===== config.mk =====
export PLATFORM = asap7
export DESIGN_NAME = flag_branch_unit_flat
export DESIGN_NICKNAME = d
export VERILOG_FILES = /design/src/rtl/flag_branch_unit_if.sv /design/src/rtl/flag_branch_unit.sv /design/src/flat_wrapper.sv
export SDC_FILE = /design/constraint.sdc
export NUM_CORES = 1
export LEC_CHECK = 0
export ABC_CLOCK_PERIOD_IN_PS = 190
export BUFFER_PORTS_ARGS = -buffer_cell BUFx3_ASAP7_75t_R
export CORE_MARGIN = 1.2
export CORE_UTILIZATION = 35
export CORNER = BC
export DETAILED_ROUTE_END_ITERATION = 7
export PLACE_DENSITY_LB_ADDON = 0.2
export SKIP_CTS_REPAIR_TIMING = 1
export SLEW_MARGIN = 40
export SYNTH_ARGS = -nofsm -noshare
export SYNTH_HDL_FRONTEND = slang
export SYNTH_SLANG_ARGS = --single-unit

===== constraint.sdc =====
# times in ps, capacitances in fF
create_clock -name clk -period 190 [get_ports clk]
set_clock_uncertainty 20 [all_clocks]
set_input_delay 0 -clock clk [delete_from_list [all_inputs] [get_ports clk]]
set_output_delay 0 -clock clk [all_outputs]
set_load 3 [all_outputs]

===== src/rtl/flag_branch_unit_if.sv =====
// Bundles the ALU-completion, branch-request and flag/resolve signals of flag_branch_unit.
// The master side drives the ALU and branch inputs; the slave side returns flags and the resolve result.
interface flag_branch_unit_if #(
  parameter int W = 16
);
  logic         ex_valid;
  logic [3:0]   ex_opcode;
  logic [W-1:0] alu_result;
  logic         alu_ovfl;
  logic         stall;
  logic         flush;
  logic         br_valid;
  logic [2:0]   br_ccc;
  logic         br_taken;
  logic         br_done;
  logic         flag_z;
  logic         flag_v;
  logic         flag_n;

  modport master (
    output ex_valid, ex_opcode, alu_result, alu_ovfl, stall, flush, br_valid, br_ccc,
    input  br_taken, br_done, flag_z, flag_v, flag_n
  );

  modport slave (
    input  ex_valid, ex_opcode, alu_result, alu_ovfl, stall, flush, br_valid, br_ccc,
    output br_taken, br_done, flag_z, flag_v, flag_n
  );
endinterface


===== src/rtl/flag_branch_unit.sv =====
// Z/V/N flag register fed by completing ALU ops, plus a 1-cycle branch-condition resolver.
// Stall holds flags and br_taken (br_done low); flush only cancels the flag write.
module flag_branch_unit #(
  parameter bit BYPASS = 1'b1,
  parameter int W      = 16
) (
  input logic             clk,
  input logic             rst,
  flag_branch_unit_if.slave bus
);
  localparam logic [3:0] OP_ADD = 4'b0000;
  localparam logic [3:0] OP_SUB = 4'b0001;
  localparam logic [3:0] OP_XOR = 4'b0010;
  localparam logic [3:0] OP_SLL = 4'b0100;
  localparam logic [3:0] OP_SRA = 4'b0101;
  localparam logic [3:0] OP_ROR = 4'b0110;

  logic flag_z, flag_v, flag_n;
  logic br_taken, br_done;
  logic we, wr_all, wr_z;
  logic nz, nv, nn;
  logic ez, ev, en;
  logic cond;

  assign we     = bus.ex_valid & ~bus.stall & ~bus.flush;
  assign wr_all = (bus.ex_opcode == OP_ADD) || (bus.ex_opcode == OP_SUB);
  assign wr_z   = wr_all || (bus.ex_opcode == OP_XOR) || (bus.ex_opcode == OP_SLL) ||
                  (bus.ex_opcode == OP_SRA) || (bus.ex_opcode == OP_ROR);

  // A saturated ADD/SUB result is taken as-is for Z and N.
  assign nz = (we && wr_z)   ? (bus.alu_result == '0)  : flag_z;
  assign nv = (we && wr_all) ? bus.alu_ovfl            : flag_v;
  assign nn = (we && wr_all) ? bus.alu_result[W-1]     : flag_n;

  assign ez = BYPASS ? nz : flag_z;
  assign ev = BYPASS ? nv : flag_v;
  assign en = BYPASS ? nn : flag_n;

  always_comb begin
    cond = 1'b0;
    unique case (bus.br_ccc)
      3'b000:  cond = ~ez;
      3'b001:  cond = ez;
      3'b010:  cond = ~ez & ~en;
      3'b011:  cond = en;
      3'b100:  cond = ez | ~en;
      3'b101:  cond = en | ez;
      3'b110:  cond = ev;
      default: cond = 1'b1;
    endcase
  end

  always_ff @(posedge clk or posedge rst) begin
    if (rst) begin
      flag_z <= 1'b0;
      flag_v <= 1'b0;
      flag_n <= 1'b0;
    end else begin
      flag_z <= nz;
      flag_v <= nv;
      flag_n <= nn;
    end
  end

  always_ff @(posedge clk or posedge rst) begin
    if (rst) begin
      br_taken <= 1'b0;
      br_done  <= 1'b0;
    end else if (bus.br_valid && !bus.stall) begin
      br_taken <= cond;
      br_done  <= 1'b1;
    end else begin
      br_done  <= 1'b0;
    end
  end

  assign bus.flag_z   = flag_z;
  assign bus.flag_v   = flag_v;
  assign bus.flag_n   = flag_n;
  assign bus.br_taken = br_taken;
  assign bus.br_done  = br_done;
endmodule


===== src/flat_wrapper.sv =====
// flat-port wrapper written by rule: the top's interface ports become plain ports
module flag_branch_unit_flat 
#(
  parameter bit BYPASS = 1'b1,
  parameter int W      = 16
)
  (clk, rst, bus_ex_valid, bus_ex_opcode, bus_alu_result, bus_alu_ovfl, bus_stall, bus_flush, bus_br_valid, bus_br_ccc, bus_br_taken, bus_br_done, bus_flag_z, bus_flag_v, bus_flag_n);
  flag_branch_unit_if #(.W(W)) bus_i ();
  input logic clk;
  input logic rst;
  input wire logic [$bits(bus_i.ex_valid)-1:0] bus_ex_valid;
  input wire logic [$bits(bus_i.ex_opcode)-1:0] bus_ex_opcode;
  input wire logic [$bits(bus_i.alu_result)-1:0] bus_alu_result;
  input wire logic [$bits(bus_i.alu_ovfl)-1:0] bus_alu_ovfl;
  input wire logic [$bits(bus_i.stall)-1:0] bus_stall;
  input wire logic [$bits(bus_i.flush)-1:0] bus_flush;
  input wire logic [$bits(bus_i.br_valid)-1:0] bus_br_valid;
  input wire logic [$bits(bus_i.br_ccc)-1:0] bus_br_ccc;
  output wire logic [$bits(bus_i.br_taken)-1:0] bus_br_taken;
  output wire logic [$bits(bus_i.br_done)-1:0] bus_br_done;
  output wire logic [$bits(bus_i.flag_z)-1:0] bus_flag_z;
  output wire logic [$bits(bus_i.flag_v)-1:0] bus_flag_v;
  output wire logic [$bits(bus_i.flag_n)-1:0] bus_flag_n;
  assign bus_i.ex_valid = bus_ex_valid;
  assign bus_i.ex_opcode = bus_ex_opcode;
  assign bus_i.alu_result = bus_alu_result;
  assign bus_i.alu_ovfl = bus_alu_ovfl;
  assign bus_i.stall = bus_stall;
  assign bus_i.flush = bus_flush;
  assign bus_i.br_valid = bus_br_valid;
  assign bus_i.br_ccc = bus_br_ccc;
  assign bus_br_taken = bus_i.br_taken;
  assign bus_br_done = bus_i.br_done;
  assign bus_flag_z = bus_i.flag_z;
  assign bus_flag_v = bus_i.flag_v;
  assign bus_flag_n = bus_i.flag_n;
  flag_branch_unit #(.BYPASS(BYPASS), .W(W)) u_core (.clk(clk), .rst(rst), .bus(bus_i));
endmodule

Word level (Yosys, flattened, before mapping)

Index checks and enable logic that the tools add are counted.

Bits in read-only memories: 0
Output and inout port bits: 5
Word-level logic and storage cells: 42
Bits in writable memories: 0
Bits in latches: 0
Input bits: 30
Memories: 0
Flip-flop bits (word level): 5

Add/subtract/negate cells: 0
Multiplexer cells: 5
Div/mod/pow operators: 0
$lt $le $gt $ge: 0
Eq/ne operators: 11
Multiply operators: 0
Bitwise logic cells: 9
Shift operators: 0
Reduce and logical (&&, ||, !) cells: 12

Operator list:

| cell               | number |
|---|---|
| $logic_not 16->1   | 1 |
| $eq 4x3->1 const B | 3 |
| $eq 3x3->1 const B | 3 |
| $pmux 1 s7         | 1 |
| $eq 3x2->1 const B | 2 |
| $logic_or 1x1->1   | 5 |
| $eq 4x1->1 const B | 1 |
| $eq 4x2->1 const B | 1 |
| $logic_not 4->1    | 1 |
| $mux 1             | 4 |
| $not 1->1          | 4 |
| $and 1x1->1        | 3 |
| $eq 3x1->1 const B | 1 |
| $logic_and 1x1->1  | 3 |
| $logic_not 3->1    | 1 |
| $or 1x1->1         | 2 |
| $logic_not 1->1    | 1 |

Depth between registers and ports, before layout

Gate-level depths: netlist of the first run.

Word-level depth: 11
Mapped depth: 6
Mapped depth without buffers: 6

Least setup slack after synthesis of the first run

No wires, ideal clock.

Path type: register to register
Start point: register u_core.flag_n, in the netlist u_core.bus.flag_n
End point: register u_core.br_taken, in the netlist u_core.bus.br_taken
Buffers on the path: 0
Arrival time: 152.0 ps
Cell stages (with the launch flop): 7
Clock period less this slack: 186.7 ps
Setup time: 14.7 ps
Required time: 155.3 ps
Slack: 3.3 ps
Path through: DFFASRHQNx1 > INVx1 > AND3x1 > OA21x2 > OR5x1 > AOI211x1 > AO211x2

Word-level cells in the longest chain between the ends: 4
Elaborated cells on any way between the ends: 6
Classes of those cells: 2 x mux; 4 x bitwise

RTL lines:

| item                                      | line                                           | text |
|---|---|---|
| start: declaration                        | flag_branch_unit.sv:18                         | `logic flag_z, flag_v, flag_n;` |
| start signal: assignment                  | flag_branch_unit.sv:61                         | `flag_n <= nn;` |
| $mux 1 (*)                                | flag_branch_unit.sv:33                         | `assign nn = (we && wr_all) ? bus.alu_result[W-1] : flag_n;` |
| $not 1->1                                 | flag_branch_unit.sv:44, flag_branch_unit.sv:46 |  |
| $or 1x1->1 or $and 1x1->1 (tied branches) | flag_branch_unit.sv:46, flag_branch_unit.sv:44 |  |
| $pmux 1 s7 (*)                            | flag_branch_unit.sv:41                         | `unique case (bus.br_ccc)` |
| end signal: assignment                    | flag_branch_unit.sv:70                         | `br_taken <= cond;` |
| end: declaration                          | flag_branch_unit.sv:19                         | `logic br_taken, br_done;` |

Mark *: on every way between the ends. The rest lies on a longest branch, timed or not.
A chain may end at the register's enable or synchronous reset.

Worst setup path in the final report of the first run

Ends and elaborated chain as after synthesis.

==> results of run 1 <==
-- cell usage after synthesis --
| cell | instances | area, sq um |
|---|---|---|
| AND5x1_ASAP7_75t_R | 1 | 0.117 |
| NAND2x2_ASAP7_75t_R | 1 | 0.146 |
| AOI21x1_ASAP7_75t_R | 1 | 0.117 |
| OA21x2_ASAP7_75t_R | 1 | 0.102 |
| OR4x2_ASAP7_75t_R | 3 | 0.350 |
| OR2x2_ASAP7_75t_R | 1 | 0.0875 |
| NOR2x1_ASAP7_75t_R | 3 | 0.262 |
| TIEHIx1_ASAP7_75t_R | 1 | 0.0437 |
| OA211x2_ASAP7_75t_R | 1 | 0.117 |
| AND4x1_ASAP7_75t_R | 3 | 0.306 |
| NAND2x1_ASAP7_75t_R | 2 | 0.175 |
| OR4x1_ASAP7_75t_R | 2 | 0.204 |
| AND2x2_ASAP7_75t_R | 3 | 0.262 |
| AO21x1_ASAP7_75t_R | 1 | 0.0875 |
| OR5x1_ASAP7_75t_R | 3 | 0.350 |
| OR3x1_ASAP7_75t_R | 1 | 0.0875 |
| INVx1_ASAP7_75t_R | 13 | 0.569 |
| DFFASRHQNx1_ASAP7_75t_R | 5 | 1.90 |
| XNOR2x2_ASAP7_75t_R | 1 | 0.160 |
| AND4x2_ASAP7_75t_R | 1 | 0.117 |
| AND3x1_ASAP7_75t_R | 2 | 0.175 |
| AO211x2_ASAP7_75t_R | 1 | 0.233 |
| AOI211x1_ASAP7_75t_R | 1 | 0.175 |
-- worst max-delay path by stage --
stage / endpoint / slack, ps / cells after the start
final: u_core.bus.br_taken / 4 / 6
after global routing: u_core.bus.br_taken / 0.1 / 6
after floorplan: u_core.bus.br_taken / 3 / 6
after detailed placement: u_core.bus.br_taken / 7 / 7
after CTS: u_core.bus.br_taken / 5 / 6
after global placement: u_core.bus.br_taken / 7 / 7
-- logic make-up (layout without fill, tap and decap cells) --
| group | count (synthesis) | count (layout) |
|---|---|---|
| xor gates and xnor gates | 1 | 1 |
| and+or+nand+nor | 26 | 26 |
| other | 1 | 5 |
| buffers and inverters | 13 | 77 |
| DFF | 5 | 5 |
| AOI/OAI and AO/OA | 6 | 6 |
-- power by group through the flow --
stage | Clock, mW | Sequential, mW | Combinational [mW]
2_1_floorplan | 0 | 0.0397 | 0.0285
3_3_place_gp | 0 | 0.0400 | 0.0581
3_5_place_dp | 0 | 0.0401 | 0.0587
4_1_cts | 0.0443 | 0.0396 | 0.0588
5_1_grt | 0.0468 | 0.0398 | 0.0729
6_report | 0.0440 | 0.0396 | 0.0699
-- metal layers --
layer  up-vias  part of all wire [%]
M5           0                    13
M7           -                     0
M4          25                   8.5
M2         399                    30
M3          55                    48
M6           0                     0
M1         314                     -
-- worst max-delay path, cell delays in order, from the launching register on --
cell	delay (ps)
DFFASRHQNx1_ASAP7_75t_R	48
INVx1_ASAP7_75t_R	12
AND3x1_ASAP7_75t_R	13
OA21x2_ASAP7_75t_R	16
OR5x1_ASAP7_75t_R	33
AOI211x1_ASAP7_75t_R	12
AO211x2_ASAP7_75t_R	18
-- sequential cells by signal, indices dropped and copies added, names as in the netlist --
| register | flops |
|---|---|
| u_core.bus.br_taken | 1 |
| u_core.bus.flag_n | 1 |
| u_core.bus.flag_v | 1 |
| u_core.bus.br_done | 1 |
| u_core.bus.flag_z | 1 |
-- layout make-up --
type	instances	area [sq um]	area share, %
inverter	13	0.569	4.63
multi-input combinational	33	3.63	29.5
sequential	5	1.90	15.4
clock buffer	4	0.292	2.37
timing repair buffer	60	4.87	39.6
tap	28	0.816	6.64
tie	5	0.219	1.78
==> out/qor.txt, run 1 <==
Final worst setup slack = 4.24 ps
Data arrival time of the worst path = 178 ps
Peak fanout along the critical path = 3
Total of warnings raised by yosys = 1
DRC errors left = 0
Area Growth Syn to Fin = 100%
Starting Density = 39.6%
Die H = 6.59 um
Launching element of the worst setup path = u_core.bus.flag_n
Simple-gate share of the synthesized area = 43.0%
Sequential power share = 25.8%
Most common cell after layout, fill and taps aside = BUFx3_ASAP7_75t_R
Via count of the first global-routing pass = 632
Post-synthesis compound-gate area fraction = 13.5%
Class of the tightest hold or removal check = primary input to flop
Number of placement rows = 14
Flop and latch count out of synthesis = 5
Share of power burned in the clock network = 28.7%
Half-perimeter wire length after placement = 152 um
Max cap viols = 0
Fill cell count = 90
Total core area = 15.5 sq um
Capture point of the worst reg-to-reg path = u_core.bus.br_taken
Length of routed M4 wiring = 16 um
Sinks on Clock Net = 5
Worst voltage drop across the vdd grid = 3790 uV
Largest family of logic cells by synthesized area = simple AND/OR/NAND/NOR gates
Origin of the critical flop-to-flop path = u_core.bus.flag_n
Destination of the worst hold path = u_core.bus.flag_n
Hold Crit Depth = 4
Most crowded layer after global routing = M3
Final GP Congestion = 0.477
Overall fraction of global-route tracks in use = 4.88%
Clock H-tree levels = 1
PortBufs = 34
M4 routing resource usage after global routing = 3.17%
Wire length after detailed routing = 188 um
Synthesized area per cell = 0.118 sq um
Final Power = 0.154 mW
Maximum achievable frequency = 5380 MHz
Total negative slack = 0 ps
Wire length per cell = 1.27 um
Latest clock arrival within the worst-skew pair = 26 ps
Proportion of synthesized chip area in sequential cells = 30.9%
Net count of the finished layout = 151
Status = finished clean
Xor and xnor fraction of the mapped netlist area = 2.61%
X dimension of the die = 6.59 um
I/O pins = 35
Hold Fails Final Rpt = 0
Unrepaired setup endpoints after global routing = false
Setup crit start kind = flop
Leakage dissipation = 7.16 nW
Routed M3 length = 90 um
TritonCTS clock tree = done
DR iter-0 viols = 0
Worst hold-check slack = 2.84 ps
Count of different cell masters after synthesis = 23
Max clock buf depth = 2
Total iterations of the first detailed-routing run = 1
Worst-Margin Slew = 28.1 ps
Setup Slack @ Placement = 6.60 ps
DRT M2 WL = 57 um
Critical path endpoint category = flop
M2 usage = 8.54%
Summed area of non-filler cells in the final layout = 12.3 sq um
Cell area after placement = 10.1 sq um
Gate power share = 45.5%
Post-DRT Antenna Nets = 0
TritonCTS Buffers = 3
Fin. max-slew vios = 0
Power per cell area = 12500 nW/um^2
Cell depth of the worst flop-to-flop path = 6
Switch Pwr = 0.0470 mW
Commonest non-fill, non-tap cells in the layout = BUFx3_ASAP7_75t_R, BUFx2_ASAP7_75t_R, INVx1_ASAP7_75t_R
Max_slew headroom = 91.2%
Maximum number of pins on one net before global-route repair = 8
Core Util, Final = 79.2%
Setup Viol. Count Final = 0
Critical path class = flop to flop
Number of non-filler instances in the completed layout = 148
Vias per cell = 5.36
Critical hold path startpoint = bus_ex_valid
Share of layout cells above drive strength 1 = 64.2%
Clock-pin transition on the worst setup and hold timing paths = 9 ps
Sw frac = 30.6%
Adder-cell share of the synthesized area = 0%
Data required time of the critical path = 183 ps
Diode count = 0
Syn Inst Count = 52
Clock root buffer = BUFx2_ASAP7_75t_R
Floorplan die area = 43.4 sq um
Routed via count = 793
Final period utilization = 97.8%
Int Power = 0.107 mW
Clock period minus worst slack = 186 ps
M3 Resource Use GR = 8.84%
Register-to-Register Setup Slack = 4 ps
Cell area after synthesis = 6.14 sq um
Global-route wire length before repair = 261 um
Placed Instances = 118
Total gr overflow = 0
(Power assumes the default switching activity.)
==> run 2: changes to the inputs <==
--- a/config.mk
+++ b/config.mk
@@ -5,12 +5,14 @@
 export SDC_FILE = /design/constraint.sdc
 export NUM_CORES = 1
 export LEC_CHECK = 0
+export ABC_AREA = 1
 export ABC_CLOCK_PERIOD_IN_PS = 190
 export BUFFER_PORTS_ARGS = -buffer_cell BUFx3_ASAP7_75t_R
 export CORE_MARGIN = 1.2
 export CORE_UTILIZATION = 35
 export CORNER = BC
 export DETAILED_ROUTE_END_ITERATION = 7
+export MAX_ROUTING_LAYER = M5
 export PLACE_DENSITY_LB_ADDON = 0.2
 export SKIP_CTS_REPAIR_TIMING = 1
 export SLEW_MARGIN = 40
==> out/qor.txt, run 2 <==
Diode count = 0
Most instantiated library cell after synthesis = NOR2x1_ASAP7_75t_R
Most common cell type on the critical path = AOI21x1_ASAP7_75t_R
Wire length after detailed routing = 181 um
I/O pins = 35
Fraction of registers with async set/reset = 100%
Data arrival time of the worst path = 174 ps
Peak fanout along the critical path = 2
Count of different cell masters after synthesis = 16
Maximum number of pins on one net before global-route repair = 6
Die H = 7.19 um
Share of layout cells above drive strength 1 = 52.2%
Cell area after synthesis = 8.02 sq um
Vias per cell = 4.52
Total gr overflow = 0
Max cap viols = 0
Latest clock arrival within the worst-skew pair = 26 ps
TritonCTS Buffers = 3
Total of warnings raised by yosys = 1
Yosys top cell by area = DFFASRHQNx1_ASAP7_75t_R
Flop and latch count out of synthesis = 5
Clock period minus worst slack = 181 ps
Setup Viol. Count Final = 0
Total core area = 21.6 sq um
Post-DRT Antenna Nets = 0
Clock-pin transition on the worst setup and hold timing paths = 9 ps
Half-perimeter wire length after placement = 154 um
DRC errors left = 0
Most instantiated cells after synthesis = NOR2x1_ASAP7_75t_R, INVx1_ASAP7_75t_R, NAND2x1_ASAP7_75t_R
Routed via count = 778
Most common cell after layout, fill and taps aside = BUFx3_ASAP7_75t_R
Syn Inst Count = 70
Clock root buffer = BUFx2_ASAP7_75t_R
Sinks on Clock Net = 5
Gate power share = 51.7%
Data required time of the critical path = 184 ps
Int Power = 0.110 mW
TritonCTS clock tree = done
Number of placement rows = 17
Switch Pwr = 0.0617 mW
Maximum achievable frequency = 5530 MHz
Max clock buf depth = 2
Total negative slack = 0 ps
Share of power burned in the clock network = 25.5%
Overall fraction of global-route tracks in use = 5.41%
Area Growth Syn to Fin = 78.9%
Number of non-filler instances in the completed layout = 172
Sequence of cells on the critical path = INVx1 > OAI21x1 > NAND2x1 > AOI21x1 > AOI21x1 > BUFx2 > NAND2x1 > AOI21x1 > BUFx2
Leakage dissipation = 7.78 nW
Net count of the finished layout = 169
Critical path class = flop to flop
Sequential power share = 22.8%
Top FF cell, synth = DFFASRHQNx1_ASAP7_75t_R
PortBufs = 34
Hold Fails Final Rpt = 0
Class of the tightest hold or removal check = primary input to flop
Synthesized area per cell = 0.115 sq um
Power per cell area = 11900 nW/um^2
X dimension of the die = 7.19 um
Max_slew headroom = 86.6%
Final GP Congestion = 0.475
Worst-Margin Slew = 42.7 ps
Portion of synthesized cell area occupied by the leading cell type = 23.6%
Worst path slowest cell = DFFASRHQNx1_ASAP7_75t_R
Via count of the first global-routing pass = 706
Sw frac = 36.0%
Clock H-tree levels = 1
Unrepaired setup endpoints after global routing = false
Delay of the slowest critical-path stage = 45 ps
Final worst setup slack = 9.22 ps
Fin. max-slew vios = 0
Final period utilization = 95.1%
Worst voltage drop across the vdd grid = 3090 uV
Setup crit start kind = flop
Core Util, Final = 66.5%
Status = finished clean
Global-route wire length before repair = 269 um
Total iterations of the first detailed-routing run = 2
Proportion of synthesized chip area in sequential cells = 23.6%
Commonest non-fill, non-tap cells in the layout = BUFx3_ASAP7_75t_R, BUFx2_ASAP7_75t_R, NOR2x1_ASAP7_75t_R
Critical path endpoint category = flop
Wire length per cell = 1.05 um
DR iter-0 viols = 1
Placed Instances = 142
Starting Density = 37.2%
Leading post-synthesis cells by cell area = DFFASRHQNx1_ASAP7_75t_R, NOR2x1_ASAP7_75t_R, NAND2x1_ASAP7_75t_R
Floorplan die area = 51.6 sq um
Setup Slack @ Placement = 32.1 ps
run 2: cell count changes in the layout (fill, tap and decap cells not counted), sizes merged, moves of 2 or more:
cell / previous run / this run
AND2: 3 / 0
AND4: 4 / 0
AOI21: 1 / 8
INV: 13 / 16
NAND2: 3 / 13
NAND3: 0 / 2
NOR2: 3 / 16
NOR3: 0 / 2
OAI21: 0 / 4
OR4: 5 / 0
OR5: 3 / 0
run 2: power groups by stage:
| stage | Combinational (mW) | Clock (mW) | Sequential (mW) |
|---|---|---|---|
| floorplan | 0.0421 | 0 | 0.0393 |
| global placement | 0.0761 | 0 | 0.0395 |
| detailed placement | 0.0763 | 0 | 0.0395 |
| CTS | 0.0764 | 0.0442 | 0.0390 |
| global route | 0.0936 | 0.0460 | 0.0393 |
| finish | 0.0887 | 0.0437 | 0.0390 |
run 2: worst paths after layout:
path | from | endpoint | slack (ps) | cells after the start
max in group asynchronous | rst | u_core.bus.flag_z | 136 | 6
worst min register to register | u_core.bus.br_taken | u_core.bus.br_taken | 43 | 4
min in group asynchronous | rst | u_core.bus.br_taken | 0.7 | 6
worst min-delay path | bus_ex_opcode[2] | u_core.bus.flag_v | 0.6 | 5
worst max register to register | u_core.bus.flag_n | u_core.bus.br_taken | 9 | 9
worst max-delay path | u_core.bus.flag_n | u_core.bus.br_taken | 9 | 9
run 2: area by class of cell:
cell class / count / area (sq um)
clock buffers: 4 / 0.292
tie cells: 5 / 0.219
multi-input cells: 48 / 5.23
flip-flops and latches: 5 / 1.90
repair buffers: 60 / 4.87
inverters: 16 / 0.846
fillers: 123 / 7.22
well taps: 34 / 0.991
run 2: per-stage QoR:
stage | total power, mW | hold slack [ps] | instance area (sq um)
final | 0.171 | 0.606 | 14.3
after global routing | 0.179 | 1.65 | 14.3
after CTS | 0.160 | -44.4 | 12.5
after detailed placement | 0.116 | -11.6 | 12.2
after global placement | 0.116 | -11.9 | 12.2
after floorplan | 0.0814 | -22.2 | 8.19
run 2: cells by family after synthesis:
family	count (synthesis)	share of synthesized area [%]
AO/OA/AOI/OAI	13	18.7
buffers and inverters	16	10.5
flip-flops	5	23.6
other	1	0.545
AND/OR/NAND/NOR	35	46.5
run 2: layer usage:
metal / GRT usage, % / up-vias / wire, um
M5: 4.29 / 0 / 22
M4: 0.655 / 25 / 14
M2: 8.57 / 371 / 59
M7: - / - / 0
M6: - / 0 / 0
M3: 7.14 / 42 / 85
M1: - / 340 / -
run 2: worst max-delay path, delay by kind of cell, from the launching register on:
kind | cells | cell delay [ps]
buffers and inverters | 3 | 42
AOI/OAI and AO/OA | 4 | 39
and+or+nand+nor | 2 | 21
DFF | 1 | 45
==> run 3: changes to the inputs <==
==> constraint.sdc (replaced) <==
# times in ps, capacitances in fF
create_clock -name clk -period 190 [get_ports clk]
set_clock_uncertainty 20 [all_clocks]
set_input_delay 9.5 -clock clk [delete_from_list [all_inputs] [get_ports clk]]
set_output_delay 9.5 -clock clk [all_outputs]
set_load 3 [all_outputs]
==> out/qor.txt, run 3 (synthesis results as in run 2) <==
Status = complete, but fails checks
Violated checks = hold timing
Hold Fails Final Rpt = 3
Most common cell after layout, fill and taps aside = BUFx3_ASAP7_75t_R
Starting Density = 37.2%
M2 usage = 8.57%
I/O pins = 35
X dimension of the die = 7.19 um
Clock root buffer = BUFx2_ASAP7_75t_R
M4 routing resource usage after global routing = 0.655%
Critical path endpoint category = flop
DR iter-0 viols = 1
Int Power = 0.106 mW
Leakage dissipation = 7.16 nW
Peak fanout along the critical path = 4
Post-DRT Antenna Nets = 0
Share of power burned in the clock network = 26.2%
Sinks on Clock Net = 5
Wire length after detailed routing = 171 um
Total negative slack = 0 ps
Commonest non-fill, non-tap cells in the layout = BUFx3_ASAP7_75t_R, BUFx2_ASAP7_75t_R, NOR2x1_ASAP7_75t_R
Clock H-tree levels = 1
Number of placement rows = 17
Worst hold-check slack = -1.09 ps
Total core area = 21.6 sq um
Data required time of the critical path = 183 ps
Diode count = 0
Power per cell area = 12200 nW/um^2
Most crowded layer after global routing = M2
Latest clock arrival within the worst-skew pair = 26 ps
Final Power = 0.166 mW
M3 Resource Use GR = 7.14%
Gate power share = 50.3%
Class of the tightest hold or removal check = primary input to flop
PortBufs = 34
Half-perimeter wire length after placement = 154 um
Routed via count = 721
Wire length per cell = 1.06 um
Critical path class = flop to flop
Worst voltage drop across the vdd grid = 3050 uV
Sequential power share = 23.5%
TritonCTS Buffers = 3
Setup crit start kind = flop
Fin. max-slew vios = 0
Unrepaired setup endpoints after global routing = false
Via count of the first global-routing pass = 706
Floorplan die area = 51.6 sq um
Share of layout cells above drive strength 1 = 48.0%
Area Growth Syn to Fin = 68.9%
Final period utilization = 95.1%
Worst-Margin Slew = 42.7 ps
Maximum achievable frequency = 5540 MHz
Max cap viols = 0
Max clock buf depth = 2
Sw frac = 36.2%
Clock-pin transition on the worst setup and hold timing paths = 9 ps
Die H = 7.19 um
Overall fraction of global-route tracks in use = 5.41%
Final GP Congestion = 0.475
TritonCTS clock tree = done
Vias per cell = 4.48
Clock period minus worst slack = 181 ps
Total iterations of the first detailed-routing run = 2
Net count of the finished layout = 158
Data arrival time of the worst path = 173 ps
Total gr overflow = 0
Setup Viol. Count Final = 0
Global-route wire length before repair = 269 um
Switch Pwr = 0.0600 mW
Max_slew headroom = 86.6%
DRC errors left = 0
Maximum number of pins on one net before global-route repair = 6
-- run 3: path summary, 6_finish.rpt --
path	cells after the start	endpoint	from	slack, ps
setup reg to reg	9	u_core.bus.br_taken	u_core.bus.flag_z	9
setup / recovery	9	u_core.bus.br_taken	u_core.bus.flag_z	9
hold / removal	4	u_core.bus.flag_v	bus_alu_ovfl	-1
max in group asynchronous	6	u_core.bus.flag_z	rst	127
hold reg to reg	3	u_core.bus.flag_n	u_core.bus.flag_n	37
min in group asynchronous	6	u_core.bus.br_taken	rst	10
-- run 3: area by class of cell --
type / count / area, sq um
clock buffers: 4 / 0.292
inverters: 16 / 0.846
flip-flops and latches: 5 / 1.90
repair buffers: 49 / 4.07
multi-input cells: 48 / 5.23
tie cells: 5 / 0.219
fillers: 131 / 8.02
well taps: 34 / 0.991
-- run 3: metal layers --
metal / wire [um] / vias to the layer above
M2: 60 / 338
M5: 22 / 0
M1: - / 318
M3: 77 / 40
M6: 0 / 0
M7: 0 / -
M4: 10 / 25
-- run 3: power groups by stage --
stage | combinational [mW] | clock, mW | sequential, mW
2_1_floorplan | 0.0421 | 0 | 0.0393
3_3_place_gp | 0.0761 | 0 | 0.0395
6_report | 0.0834 | 0.0435 | 0.0390
3_5_place_dp | 0.0763 | 0 | 0.0395
4_1_cts | 0.0764 | 0.0442 | 0.0390
5_1_grt | 0.0881 | 0.0460 | 0.0393
-- run 3: critical path, cell delays in order, from the launching register on --
cell	delay [ps]
DFFASRHQNx1_ASAP7_75t_R	56
INVx8_ASAP7_75t_R	9
NAND2x1_ASAP7_75t_R	8
OAI21x1_ASAP7_75t_R	12
NAND2x1_ASAP7_75t_R	10
AOI21x1_ASAP7_75t_R	9
BUFx2_ASAP7_75t_R	14
NAND2x1_ASAP7_75t_R	7
AOI21x1_ASAP7_75t_R	8
BUFx2_ASAP7_75t_R	14
-- run 3: stage by stage --
| step | cell area, sq um | setup WS, ps | instances | utilization (%) |
|---|---|---|---|---|
| floorplan | 8.19 | 29.0 | 74 | - |
| global placement | 12.2 | 33.0 | 142 | 56.4 |
| detailed placement | 12.2 | 32.1 | 142 | 56.4 |
| CTS | 12.5 | 30.9 | 146 | 57.7 |
| global route | 13.5 | 0.206 | 161 | 62.8 |
| finish | 13.5 | 9.37 | 161 | 62.8 |
